--- config.mk ---
export PLATFORM = ihp-sg13g2
export DESIGN_NAME = bit_serializer_flat
export DESIGN_NICKNAME = d
export VERILOG_FILES = /design/src/rtl/bit_serializer_if.sv /design/src/rtl/bit_serializer.sv /design/src/flat_wrapper.sv
export SDC_FILE = /design/constraint.sdc
export NUM_CORES = 1
export LEC_CHECK = 0
export ABC_AREA = 1
export BUFFER_PORTS_ARGS = -buffer_cell sg13g2_buf_2
export CAP_MARGIN = 25
export CORE_MARGIN = 25
export CORE_UTILIZATION = 55
export DETAILED_ROUTE_END_ITERATION = 10
export HOLD_SLACK_MARGIN = 0.05
export PLACE_DENSITY = 0.82
export RECOVER_POWER = 100
export SYNTH_ARGS = -nofsm -noshare
export SYNTH_HDL_FRONTEND = slang
export SYNTH_SLANG_ARGS = --single-unit
--- constraint.sdc ---
create_clock -name clk -period 1.3 [get_ports clk]
set_input_delay 0.26 -clock clk [delete_from_list [all_inputs] [get_ports clk]]
set_output_delay 0.26 -clock clk [all_outputs]
set_load 0.02 [all_outputs]
--- src/rtl/bit_serializer_if.sv ---
// Handshake/stream bundle for bit_serializer: word push side and serial bit side.
// master = word producer / bit consumer, slave = the serializer.
interface bit_serializer_if #(
  parameter int WIDTH = 8
) ();
  logic [WIDTH-1:0] in_data;
  logic             in_valid;
  logic             in_ready;
  logic             dout;
  logic             dout_valid;
  logic             busy;

  modport master (
    output in_data, in_valid,
    input  in_ready, dout, dout_valid, busy
  );

  modport slave (
    input  in_data, in_valid,
    output in_ready, dout, dout_valid, busy
  );
endinterface

--- src/rtl/bit_serializer.sv ---
// Parallel-to-serial front end: DEPTH-entry word FIFO feeding an MSB-first shifter.
// Define BIT_SERIALIZER_PARITY_EN to append an even-parity bit after each word.
module bit_serializer #(
  parameter int WIDTH = 8,
  parameter int DEPTH = 4
) (
  input  logic             clk,
  input  logic             reset,
  bit_serializer_if.slave  bus
);
  localparam int AW = $clog2(DEPTH);
`ifdef BIT_SERIALIZER_PARITY_EN
  localparam int FRAME = WIDTH + 1;
`else
  localparam int FRAME = WIDTH;
`endif
  localparam int IW = $clog2(FRAME);
  localparam logic [IW-1:0] LAST = IW'(FRAME - 1);

  typedef enum logic {IDLE, SHIFT} state_t;

  logic [WIDTH-1:0] mem [DEPTH];
  logic [AW-1:0]    wr_ptr, rd_ptr;
  logic [AW:0]      count;
  state_t           state;
  logic [WIDTH-1:0] shreg;
  logic [IW-1:0]    idx;
  logic             push, pop, last;
  logic [WIDTH-1:0] head;
`ifdef BIT_SERIALIZER_PARITY_EN
  logic             par;
`endif

  // in_ready looks only at the registered count, so a same-cycle pop never frees a slot early
  assign bus.in_ready = !reset && (count < (AW+1)'(DEPTH));
  assign push = bus.in_valid && bus.in_ready;
  assign last = (state == SHIFT) && (idx == LAST);
  assign pop  = (count != '0) && ((state == IDLE) || last);
  assign head = mem[rd_ptr];
  assign bus.busy = (count != '0) || (state == SHIFT);

  always_ff @(posedge clk) begin
    if (push) mem[wr_ptr] <= bus.in_data;
  end

  always_ff @(posedge clk or posedge reset) begin
    if (reset) begin
      wr_ptr         <= '0;
      rd_ptr         <= '0;
      count          <= '0;
      state          <= IDLE;
      shreg          <= '0;
      idx            <= '0;
      bus.dout       <= 1'b0;
      bus.dout_valid <= 1'b0;
`ifdef BIT_SERIALIZER_PARITY_EN
      par            <= 1'b0;
`endif
    end else begin
      if (push) wr_ptr <= wr_ptr + 1'b1;
      if (pop)  rd_ptr <= rd_ptr + 1'b1;
      case ({push, pop})
        2'b10:   count <= count + 1'b1;
        2'b01:   count <= count - 1'b1;
        default: count <= count;
      endcase

      if (pop) begin
        // load on the edge after the previous frame's last bit: zero-gap streaming
        state          <= SHIFT;
        shreg          <= head;
        idx            <= '0;
        bus.dout       <= head[WIDTH-1];
        bus.dout_valid <= 1'b1;
`ifdef BIT_SERIALIZER_PARITY_EN
        par            <= ^head;
`endif
      end else if (last) begin
        state          <= IDLE;
        idx            <= '0;
        bus.dout       <= 1'b0;
        bus.dout_valid <= 1'b0;
      end else if (state == SHIFT) begin
        idx   <= idx + 1'b1;
        shreg <= {shreg[WIDTH-2:0], 1'b0};
`ifdef BIT_SERIALIZER_PARITY_EN
        bus.dout <= (idx == IW'(WIDTH - 1)) ? par : shreg[WIDTH-2];
`else
        bus.dout <= shreg[WIDTH-2];
`endif
      end
    end
  end
endmodule
--- src/flat_wrapper.sv ---
// flat-port wrapper written by rule: the top's interface ports become plain ports
module bit_serializer_flat 
#(
  parameter int WIDTH = 8,
  parameter int DEPTH = 4
)
  (clk, reset, bus_in_data, bus_in_valid, bus_in_ready, bus_dout, bus_dout_valid, bus_busy);
  bit_serializer_if #(.WIDTH(WIDTH)) bus_i ();
  input  logic clk;
  input  logic reset;
  input wire logic [$bits(bus_i.in_data)-1:0] bus_in_data;
  input wire logic [$bits(bus_i.in_valid)-1:0] bus_in_valid;
  output wire logic [$bits(bus_i.in_ready)-1:0] bus_in_ready;
  output wire logic [$bits(bus_i.dout)-1:0] bus_dout;
  output wire logic [$bits(bus_i.dout_valid)-1:0] bus_dout_valid;
  output wire logic [$bits(bus_i.busy)-1:0] bus_busy;
  assign bus_i.in_data = bus_in_data;
  assign bus_i.in_valid = bus_in_valid;
  assign bus_in_ready = bus_i.in_ready;
  assign bus_dout = bus_i.dout;
  assign bus_dout_valid = bus_i.dout_valid;
  assign bus_busy = bus_i.busy;
  bit_serializer #(.WIDTH(WIDTH), .DEPTH(DEPTH)) u_core (.clk(clk), .reset(reset), .bus(bus_i));
endmodule
==> results of run 1 <==
-- critical path, delay by kind of cell, from the launching register on --
| kind | cells | cell delay [ns] |
|---|---|---|
| AND/OR/NAND/NOR | 3 | 0.29 |
| buffers and inverters | 2 | 0.18 |
| flip-flops | 1 | 0.21 |
-- cells by family after synthesis --
group / after synthesis / share of synthesized area, %
buffers and inverters: 45 / 9.04
AND/OR/NAND/NOR: 120 / 21.2
AO/OA/AOI/OAI: 62 / 12.7
other: 1 / 0.162
flip-flops: 51 / 55.8
XOR/XNOR: 3 / 0.973
-- power groups by stage --
stage / logic (mW) / clock network [mW] / registers [mW]
2_1_floorplan: 1.03 / 0 / 3.29
3_3_place_gp: 1.19 / 0 / 3.38
3_5_place_dp: 1.25 / 0 / 3.39
4_1_cts: 1.25 / 0.613 / 3.37
5_1_grt: 1.42 / 0.684 / 3.42
6_report: 1.25 / 0.597 / 3.36
-- state kept, by name, indices dropped and copies added (netlist names) --
register	flops
u_core.count	3
u_core.idx	3
u_core.mem	32
u_core.shreg	7
u_core.bus.dout_valid	1
u_core.rd_ptr	2
u_core.wr_ptr	2
u_core.bus.dout	1
-- cell usage after synthesis (all sizes together) --
cell type	instances
a21oi	16
o21ai	43
nand2b	8
a21o	1
nor2b	2
nand3b	1
a22oi	2
nor2	7
dfrbpq	51
nand3	17
inv	33
buf	12
nand2	85
xnor2	3
tiehi	1
-- worst paths after layout --
| check | cells after the start | slack [ns] | from | endpoint |
|---|---|---|---|---|
| setup / recovery | 5 | 0.13 | u_core.count[0] | bus_busy |
| hold / removal | 3 | 0.26 | bus_in_data[3] | u_core.mem[3][3] |
| setup reg to reg | 6 | 0.15 | u_core.count[2] | u_core.mem[0][7] |
| hold reg to reg | 2 | 0.29 | u_core.mem[2][7] | u_core.mem[2][7] |
| max in group asynchronous | 3 | 0.68 | reset | u_core.shreg[5] |
| min in group asynchronous | 2 | 0.32 | reset | u_core.count[0] |
-- area by class of cell --
type / instances / area [um^2]
Multi-Input combinational cell: 185 / 1550
Sequential cell: 51 / 2500
Clock buffer: 9 / 131
Tie cell: 32 / 232
Clock inverter: 5 / 27.2
Timing Repair Buffer: 32 / 250
Fill cell: 393 / 2880
Inverter: 33 / 191
-- layer usage --
metal	routed length [um]	track usage [%]	share of wire (%)	vias to the layer above
Metal4	125	0.118	1.8	2
Metal2	3650	12.6	53	824
Metal1	-	-	-	1028
Metal3	3100	7.84	45	22
Metal5	7	0	0.10	-
-- stage by stage --
stage	hold WS, ns	cells	utilization [%]	power (mW)
floorplan	0.265	313	-	4.32
global placement	0.276	333	61.1	4.57
detailed placement	0.282	333	61.1	4.63
CTS	0.245	347	63.2	5.23
global route	0.251	347	62.9	5.52
finish	0.262	347	62.9	5.21
-- timing repair --
action / 4_1_cts / 5_1_grt
resized for setup: 0 / 2
hold endpoints to repair: 0 / 0
hold buffers: 0 / 0
setup endpoints to repair: 0 / 1
==> impl_metrics.csv, run 1 <==
group,metric,value,unit
outcome,status,"completed",
floorplan,die-area,19700,um^2
routing,drt_wl_total,6880,um
sta,tightestPinTransition,0.232,ns
routing,drc_errors,0,
floorplan,rows,23,
synth,synth_warnings,1,
synth,synth_top_area_share,55.8,%
finish,final_cell_mix,"nand2_1 (83), dfrbpq_1 (51), o21ai_1 (43)",
sta,final_max_slew_viol_count,0,
grt,grt_max_degree,9,
finish,syn2layout_area_growth,9.12,%
floorplan,die_height,140,um
synth,yosys-top-cells-area,"dfrbpq_1 (56%), nand2_1 (13%), o21ai_1 (8.7%)",
clocking,cts.clk_slew.worst_paths,0.05,ns
power_and_ir_drop,sequentialPowerShare,64.6,%
floorplan,ios,15,
floorplan,die_w,140,um
finish,mostFrequentLayoutCell,"nand2_1",
critical_path,slowest_stage,"dfrbpq_1",
floorplan,start_util,57.6,%
synth,synth_area_per_cell,15.9,um^2
floorplan,tapCellCount,0,
synth,yosys.cell_types.count,23,
clocking,htreeDepth,3,
power_and_ir_drop,pwr-share-clk,11.5,%
sta,min_period_over_period,90.0,%
finish,final_cell_area,4880,um^2
routing,first_iter_violations,91,
hold_path,hold_path_class,"in -> reg",
clocking,cts_tree,"done",
synth,synth-seq-cells,51,
power_and_ir_drop,power_density,1070,nW/um^2
critical_path,path_common_cell,"nor2_2",
finish,diodes,0,
place,dpl.hpwl,5200,um
place,dp_slack,0.150,ns
sta,setup_viol,0,
flow_run,drv_cap,0,
floorplan,core_area,7760,um^2
sta,relSlewSlack,90.8,%
power_and_ir_drop,power.leakage,203,nW
grt,track_usage,5.00,%
sta,min_period,1.17,ns
sta,hold_violations,0,
routing,wl_per_cell,19.8,um
critical_path,crit_chain,"nor2_2 -> nand2_2 -> nor2_2 -> inv_2 -> buf_1",
sta,tns,0,ns
power_and_ir_drop,combPwrFrac,24.0,%
critical_path,crit_path_start_kind,"flop",
clocking,numCtsBuffers,9,
synth,syn_inst,282,
grt,antenna_found_initial,0,
grt,grt_pass1_vias,1924,
critical_path,critical_path_class,"reg -> out",
sta,fmax,855,MHz
synth,syn-cell-area,4470,um^2
clocking,cts.sinks,51,
power_and_ir_drop,p_switching,1.36,mW
place,place_congestion,0.480,
sta,rsz0062_at_grt,"no",
routing,final_antenna_net_count,0,
power_and_ir_drop,intPower,3.85,mW
synth,synth_seq_area_share,55.8,%
critical_path,max_stage_delay,0.21,ns
grt,grt_pass1_wl,11200,um
place,placed_cell_area,4740,um^2
sta,finClkSkew,0.00488,ns
routing,firstDrtPassIters,4,
clocking,clk_path_buf_depth,2,
clocking,clock_latency,0.23,ns
routing,post_drt_via_cell_ratio,5.41,
grt,grt_overflow_total,0,
critical_path,critPathMaxFanout,6,
sta,drv_fanout,0,
critical_path,critPathCaptureType,"primary output",
sta,setup_slack,0.130,ns
finish,drive_gt1_share,7.78,%
clocking,root_buffer,"buf_4",
routing,dr_total_vias,1876,
finish,num-nets-final,355,
place,io_buffers,14,
synth,post-synth-top-area-cell,"dfrbpq_1",
clocking,postCtsSetupBuffers,0,
power_and_ir_drop,switching_share,26.1,%
power_and_ir_drop,ir_worst_vdd,0.0130,V
critical_path,cp.required,1.04,ns
critical_path,critPathArrivalTime,0.91,ns
No activity file was read; power rests on OpenSTA's default activity.
==> run 2, diff against run 1 <==
--- a/config.mk
+++ b/config.mk
@@ -9,10 +9,10 @@
 export BUFFER_PORTS_ARGS = -buffer_cell sg13g2_buf_2
 export CAP_MARGIN = 25
 export CORE_MARGIN = 25
-export CORE_UTILIZATION = 55
+export CORE_UTILIZATION = 60
 export DETAILED_ROUTE_END_ITERATION = 10
 export HOLD_SLACK_MARGIN = 0.05
-export PLACE_DENSITY = 0.82
+export PLACE_DENSITY = 0.88
 export RECOVER_POWER = 100
 export SYNTH_ARGS = -nofsm -noshare
 export SYNTH_HDL_FRONTEND = slang
==> run 2 against run 1 <==
Utilization rose by 5.7 points. Worst setup slack improved by 0.0045 ns. Cell count fell by 0.58%. Register-to-register slack barely moved. Highest routed layer is now Metal4. Clock-buffer cell count did not move. Clock power rose by 1%. Worst hold slack got worse by 0.0034 ns. Fmax rose by 0.38%. Global-route usage rose by 0.50 points. Sequential share of layout area rose by 0.076 points. Clock skew barely moved. Largest power group unchanged. Total power rose by 0.63%.
==> impl_metrics.csv, run 2 (same netlist as run 1, synthesis figures left out) <==
group,metric,value,unit
critical_path,critPathMaxFanout,6,
clocking,root_buffer,"buf_4",
grt,grt.busiest_layer,"Metal2",
grt,grt_pass1_wl,11300,um
place,place_congestion,0.453,
critical_path,max_stage_delay,0.22,ns
critical_path,slowest_stage,"dfrbpq_1",
clocking,clock_latency,0.23,ns
grt,grt_max_degree,9,
sta,hold_violations,0,
grt,grt_overflow_total,0,
finish,mostFrequentLayoutCell,"nand2_1",
sta,tns,0,ns
critical_path,crit_chain,"nor2_2 -> nand2_2 -> nor2_2 -> inv_2 -> buf_2",
finish,final_cell_area,4880,um^2
grt,metal2_usage,14.9,%
finish,largest_register_ffs,32,
sta,tightestPinTransition,0.271,ns
finish,largestRegisters,"u_core.mem x32, u_core.shreg x7",
finish,syn2layout_area_growth,8.96,%
grt,grt_util_metal3,7.94,%
finish,drive_gt1_share,8.12,%
clocking,htreeDepth,3,
routing,wl_per_cell,20.5,um
sta,fmax,858,MHz
sta,hold_ws,0.259,ns
critical_path,r2r_slack,0.16,ns
grt,use_metal4,0,%
critical_path,crit_path_start_kind,"flop",
critical_path,critPathCaptureType,"primary output",
routing,drc_errors,0,
routing,firstDrtPassIters,4,
power_and_ir_drop,power.leakage,160,nW
place,placed_cell_area,4740,um^2
clocking,cts.sinks,51,
sta,min_period,1.17,ns
finish,diodes,0,
finish,largest-register,"u_core.mem",
floorplan,rows,22,
sta,final_max_slew_viol_count,0,
floorplan,ios,15,
routing,first_iter_violations,124,
clocking,cts_tree,"done",
critical_path,critPathArrivalTime,0.91,ns
critical_path,cp.required,1.04,ns
sta,min_period_over_period,89.7,%
critical_path,critical_path_class,"reg -> out",
place,dpl.hpwl,5540,um
critical_path,r2r-end,"u_core.mem[2][7]",
hold_path,hp-start,"bus_in_data[1]",
outcome,status,"completed",
clocking,postCtsSetupBuffers,0,
sta,rsz0062_at_grt,"no",
sta,finClkSkew,0.00478,ns
hold_path,min_delay_path_depth,3,
power_and_ir_drop,ir_worst_vdd,0.0111,V
routing,dr_total_vias,1933,
clocking,numCtsBuffers,9,
grt,antenna_found_initial,0,
place,io_buffers,14,
hold_path,holdPathEnd,"u_core.mem[3][1]",
grt,grt_pass1_vias,1889,
floorplan,core_area,7110,um^2
grt,track_usage,5.50,%
finish,filler_cell_count,354,
floorplan,die-area,18600,um^2
clocking,cts.clk_slew.worst_paths,0.05,ns
finish,instances_no_fill,345,
sta,drv_fanout,0,
finish,final_cell_mix,"nand2_1 (83), dfrbpq_1 (51), o21ai_1 (43)",
routing,final_antenna_net_count,0,
finish,seqCellArea,2500,um^2
sta,relSlewSlack,89.2,%
hold_path,hold_path_class,"in -> reg",
place,dp.cells,331,
critical_path,rr_startpoint,"u_core.count[2]",
clocking,clk_path_buf_depth,2,
floorplan,die_w,136,um
sta,setup_slack,0.134,ns
place,dp_slack,0.113,ns
finish,num-nets-final,353,
critical_path,path_common_cell,"nor2_2",
routing,post_drt_via_cell_ratio,5.60,
floorplan,tapCellCount,0,
routing,drt_wl_total,7060,um
power_and_ir_drop,power_density,1070,nW/um^2
critical_path,rr_worst_depth,6,
flow_run,drv_cap,0,
finish,multi_input_area,1550,um^2
sta,setup_viol,0,
floorplan,die_height,136,um
floorplan,start_util,63.0,%
## run 2: routing by layer
layer | wire [um] | part of all wire, %
Metal2 | 3900 | 55
Metal3 | 2840 | 40
Metal4 | 328 | 4.6
Metal5 | 0 | 0
## run 2: repair_timing
| action | 4_1_cts | 5_1_grt |
|---|---|---|
| endpoints found under the hold margin | 0 | 0 |
| endpoints found under the setup margin | 0 | 1 |
| resized for setup | 0 | 2 |
| hold buffers | 0 | 0 |
## run 2: stage by stage
stage                     utilization [%]  total power [mW]
final                                68.6              5.24
after global routing                 68.6              5.53
after CTS                            68.9              5.27
after detailed placement             66.7              4.67
after global placement               66.7              4.55
after floorplan                         -              4.32
## run 2: worst max-delay path, delay by kind of cell (launching register included)
kind / cells / cell delay (ns)
DFF: 1 / 0.22
buffers and inverters: 2 / 0.18
and+or+nand+nor: 3 / 0.28
## run 2: layout make-up
class	instances	area share [%]
multi-input combinational	185	31.9
clock buffer	9	2.68
timing repair buffer	30	4.99
tie	32	4.76
sequential	51	51.2
inverter	33	3.91
clock inverter	5	0.558
## run 2: how the worst max path moves through the flow
| stage | end | start | cells past startpoint | slack, ns |
|---|---|---|---|---|
| 5_1_grt | bus_busy | u_core.count[0] | 5 | 0.03 |
| 6_report | bus_busy | u_core.count[0] | 5 | 0.13 |
| 3_3_place_gp | u_core.mem[2][3] | reset | 7 | 0.16 |
| 3_5_place_dp | u_core.mem[2][7] | reset | 7 | 0.11 |
| 2_1_floorplan | u_core.mem[1][0] | reset | 7 | 0.34 |
| 4_1_cts | bus_busy | u_core.count[0] | 5 | 0.01 |
## run 2: power breakdown
| part | total (mW) | internal [mW] | switching, mW |
|---|---|---|---|
| sequential | 3.37 | 3.08 | 0.292 |
| combinational | 1.27 | 0.498 | 0.767 |
| clock | 0.603 | 0.267 | 0.336 |
| total | 5.24 | 3.84 | 1.40 |
==> run 3, diff against run 2 <==
--- a/config.mk
+++ b/config.mk
@@ -8,11 +8,13 @@
 export ABC_AREA = 1
 export BUFFER_PORTS_ARGS = -buffer_cell sg13g2_buf_2
 export CAP_MARGIN = 25
+export CELL_PAD_IN_SITES_DETAIL_PLACEMENT = 0
+export CELL_PAD_IN_SITES_GLOBAL_PLACEMENT = 1
 export CORE_MARGIN = 25
-export CORE_UTILIZATION = 60
+export CORE_UTILIZATION = 51
 export DETAILED_ROUTE_END_ITERATION = 10
 export HOLD_SLACK_MARGIN = 0.05
-export PLACE_DENSITY = 0.88
+export PLACE_DENSITY = 0.92
 export RECOVER_POWER = 100
 export SYNTH_ARGS = -nofsm -noshare
 export SYNTH_HDL_FRONTEND = slang
==> run 3 against run 2 <==
Total power is 0.16% lower. Clock-buffer cell count stayed put. First-iteration DRC count is 12% lower. Via count fell by 1.1%. Critical path depth up 1. Wire length fell by 2.8%. Cell area is 0.37% higher.
==> impl_metrics.csv, run 3 (same netlist as run 1, synthesis figures left out) <==
group,metric,value,unit
critical_path,critPathCaptureType,"flop",
critical_path,crit_path_start_kind,"flop",
critical_path,rr_worst_depth,6,
routing,firstDrtPassIters,4,
floorplan,die_w,144,um
floorplan,tapCellCount,0,
critical_path,r2r_slack,0.16,ns
sta,rsz0062_at_grt,"no",
grt,grt_overflow_total,0,
routing,post_drt_via_cell_ratio,5.49,
clocking,cts.sinks,51,
power_and_ir_drop,switching_share,26.4,%
finish,final_cell_mix,"nand2_1 (83), dfrbpq_1 (51), o21ai_1 (43)",
power_and_ir_drop,combPwrFrac,24.4,%
routing,wl_metal2,3520,um
clocking,numCtsBuffers,9,
clocking,cts_tree,"done",
finish,largestRegisters,"u_core.mem x32, u_core.shreg x7",
sta,fmax,879,MHz
sta,min_period_over_period,87.5,%
floorplan,core_area,8450,um^2
finish,num-nets-final,356,
place,place_congestion,0.451,
routing,drt_wl_total,6860,um
power_and_ir_drop,ir_worst_vdd,0.00926,V
clocking,cts.clk_slew.worst_paths,0.05,ns
power_and_ir_drop,intPower,3.85,mW
finish,filler_cell_count,481,
sta,finClkSkew,0.00671,ns
place,dp.cells,334,
sta,drv_fanout,0,
hold_path,hp-start,"bus_in_data[1]",
clocking,postCtsSetupBuffers,0,
floorplan,start_util,53.0,%
sta,final_max_slew_viol_count,0,
power_and_ir_drop,p_switching,1.38,mW
grt,antenna_found_initial,0,
sta,hold_violations,0,
sta,relSlewSlack,90.7,%
critical_path,rr_startpoint,"u_core.rd_ptr[0]",
routing,top_layer,"Metal4",
hold_path,min_delay_path_depth,3,
grt,grt_pass1_vias,1987,
grt,grt_pass1_wl,11200,um
power_and_ir_drop,power,5.23,mW
routing,wl_per_cell,19.7,um
critical_path,critical_path_class,"reg -> reg",
floorplan,die_height,144,um
power_and_ir_drop,power_density,1070,nW/um^2
sta,tightestPinTransition,0.234,ns
clocking,htreeDepth,3,
routing,metal4_length,120,um
critical_path,critPathArrivalTime,1.25,ns
clocking,clock_latency,0.23,ns
sta,min_period,1.14,ns
floorplan,rows,24,
hold_path,hold_path_class,"in -> reg",
place,io_buffers,14,
routing,final_antenna_net_count,0,
grt,grt_max_degree,9,
critical_path,cp.required,1.41,ns
sta,setup_slack,0.162,ns
finish,mostFrequentLayoutCell,"nand2_1",
routing,drc_errors,0,
sta,tns,0,ns
floorplan,die-area,20600,um^2
floorplan,ios,15,
clocking,clk_path_buf_depth,2,
power_and_ir_drop,sequentialPowerShare,63.9,%
clocking,root_buffer,"buf_4",
finish,drive_gt1_share,8.33,%
place,dp_slack,0.143,ns
place,dpl.hpwl,5170,um
finish,diodes,0,
finish,largest_register_ffs,32,
finish,largest-register,"u_core.mem",
routing,dr_total_vias,1911,
critical_path,r2r-end,"u_core.shreg[3]",
grt,track_usage,4.88,%
outcome,status,"completed",
critical_path,critPathMaxFanout,8,
sta,setup_viol,0,
finish,instances_no_fill,348,
finish,syn2layout_area_growth,9.37,%
power_and_ir_drop,power.leakage,239,nW
routing,first_iter_violations,109,
flow_run,drv_cap,0,
power_and_ir_drop,pwr-share-clk,11.7,%
hold_path,holdPathEnd,"u_core.mem[0][1]",
routing,wl_metal3,3220,um
==> run 3: changes by cell type in the layout (fill, tap and decap cells not counted), sizes merged <==
cell  previous run  this run
buf             39        42
==> run 3: per-layer routing <==
layer / vias up / GRT usage [%]
Metal1: 1033 / -
Metal2: 859 / 11.9
Metal3: 19 / 8.05
Metal4: 0 / 0.0458
Metal5: - / 0
==> run 3: worst max-delay path by stage <==
stage | from | endpoint | slack, ns | depth (start not counted)
finish | u_core.rd_ptr[0] | u_core.shreg[3] | 0.16 | 6
global route | u_core.count[2] | u_core.mem[2][5] | 0.02 | 7
CTS | u_core.count[0] | bus_busy | 0.02 | 5
detailed placement | reset | u_core.mem[1][2] | 0.14 | 7
global placement | reset | u_core.mem[3][7] | 0.19 | 7
floorplan | reset | u_core.mem[1][0] | 0.34 | 7
==> run 3: worst max-delay path, cell delays in order, from the launching register on <==
cell and delay, ns:
dfrbpq_1 0.30, inv_1 0.20, buf_1 0.18, nand2_1 0.08, a21oi_1 0.07, o21ai_1 0.11, nand3_1 0.08
==> run 3: what timing repair did <==
item	CTS	global route
hold buffers	0	0
gates resized for setup	0	2
endpoints found under the setup margin	0	1
==> run 3: cell type report <==
class                   instances  area [um^2]  share of cell area, %
multi-input cells             185         1550                   31.7
clock buffers                   9          131                   2.67
clock inverters                 5         27.2                  0.556
tie cells                      32          232                   4.75
flip-flops and latches         51         2500                   51.1
inverters                      33          189                   3.86
repair buffers                 33          263                   5.38
==> run 3: power by group through the flow <==
| stage | Sequential (mW) | Combinational (mW) | Clock [mW] |
|---|---|---|---|
| floorplan | 3.29 | 1.03 | 0 |
| detailed placement | 3.38 | 1.29 | 0 |
| CTS | 3.35 | 1.29 | 0.630 |
| finish | 3.34 | 1.28 | 0.613 |
| global placement | 3.36 | 1.23 | 0 |
| global route | 3.39 | 1.46 | 0.696 |
==> run 3: metrics by stage <==
step	utilization, %	hold WS, ns	cell area, um^2
2_1_floorplan	-	0.265	4700
3_3_place_gp	56.5	0.275	4770
3_5_place_dp	56.5	0.281	4770
4_1_cts	58.3	0.253	4930
5_1_grt	57.9	0.258	4890
6_report	57.9	0.256	4890
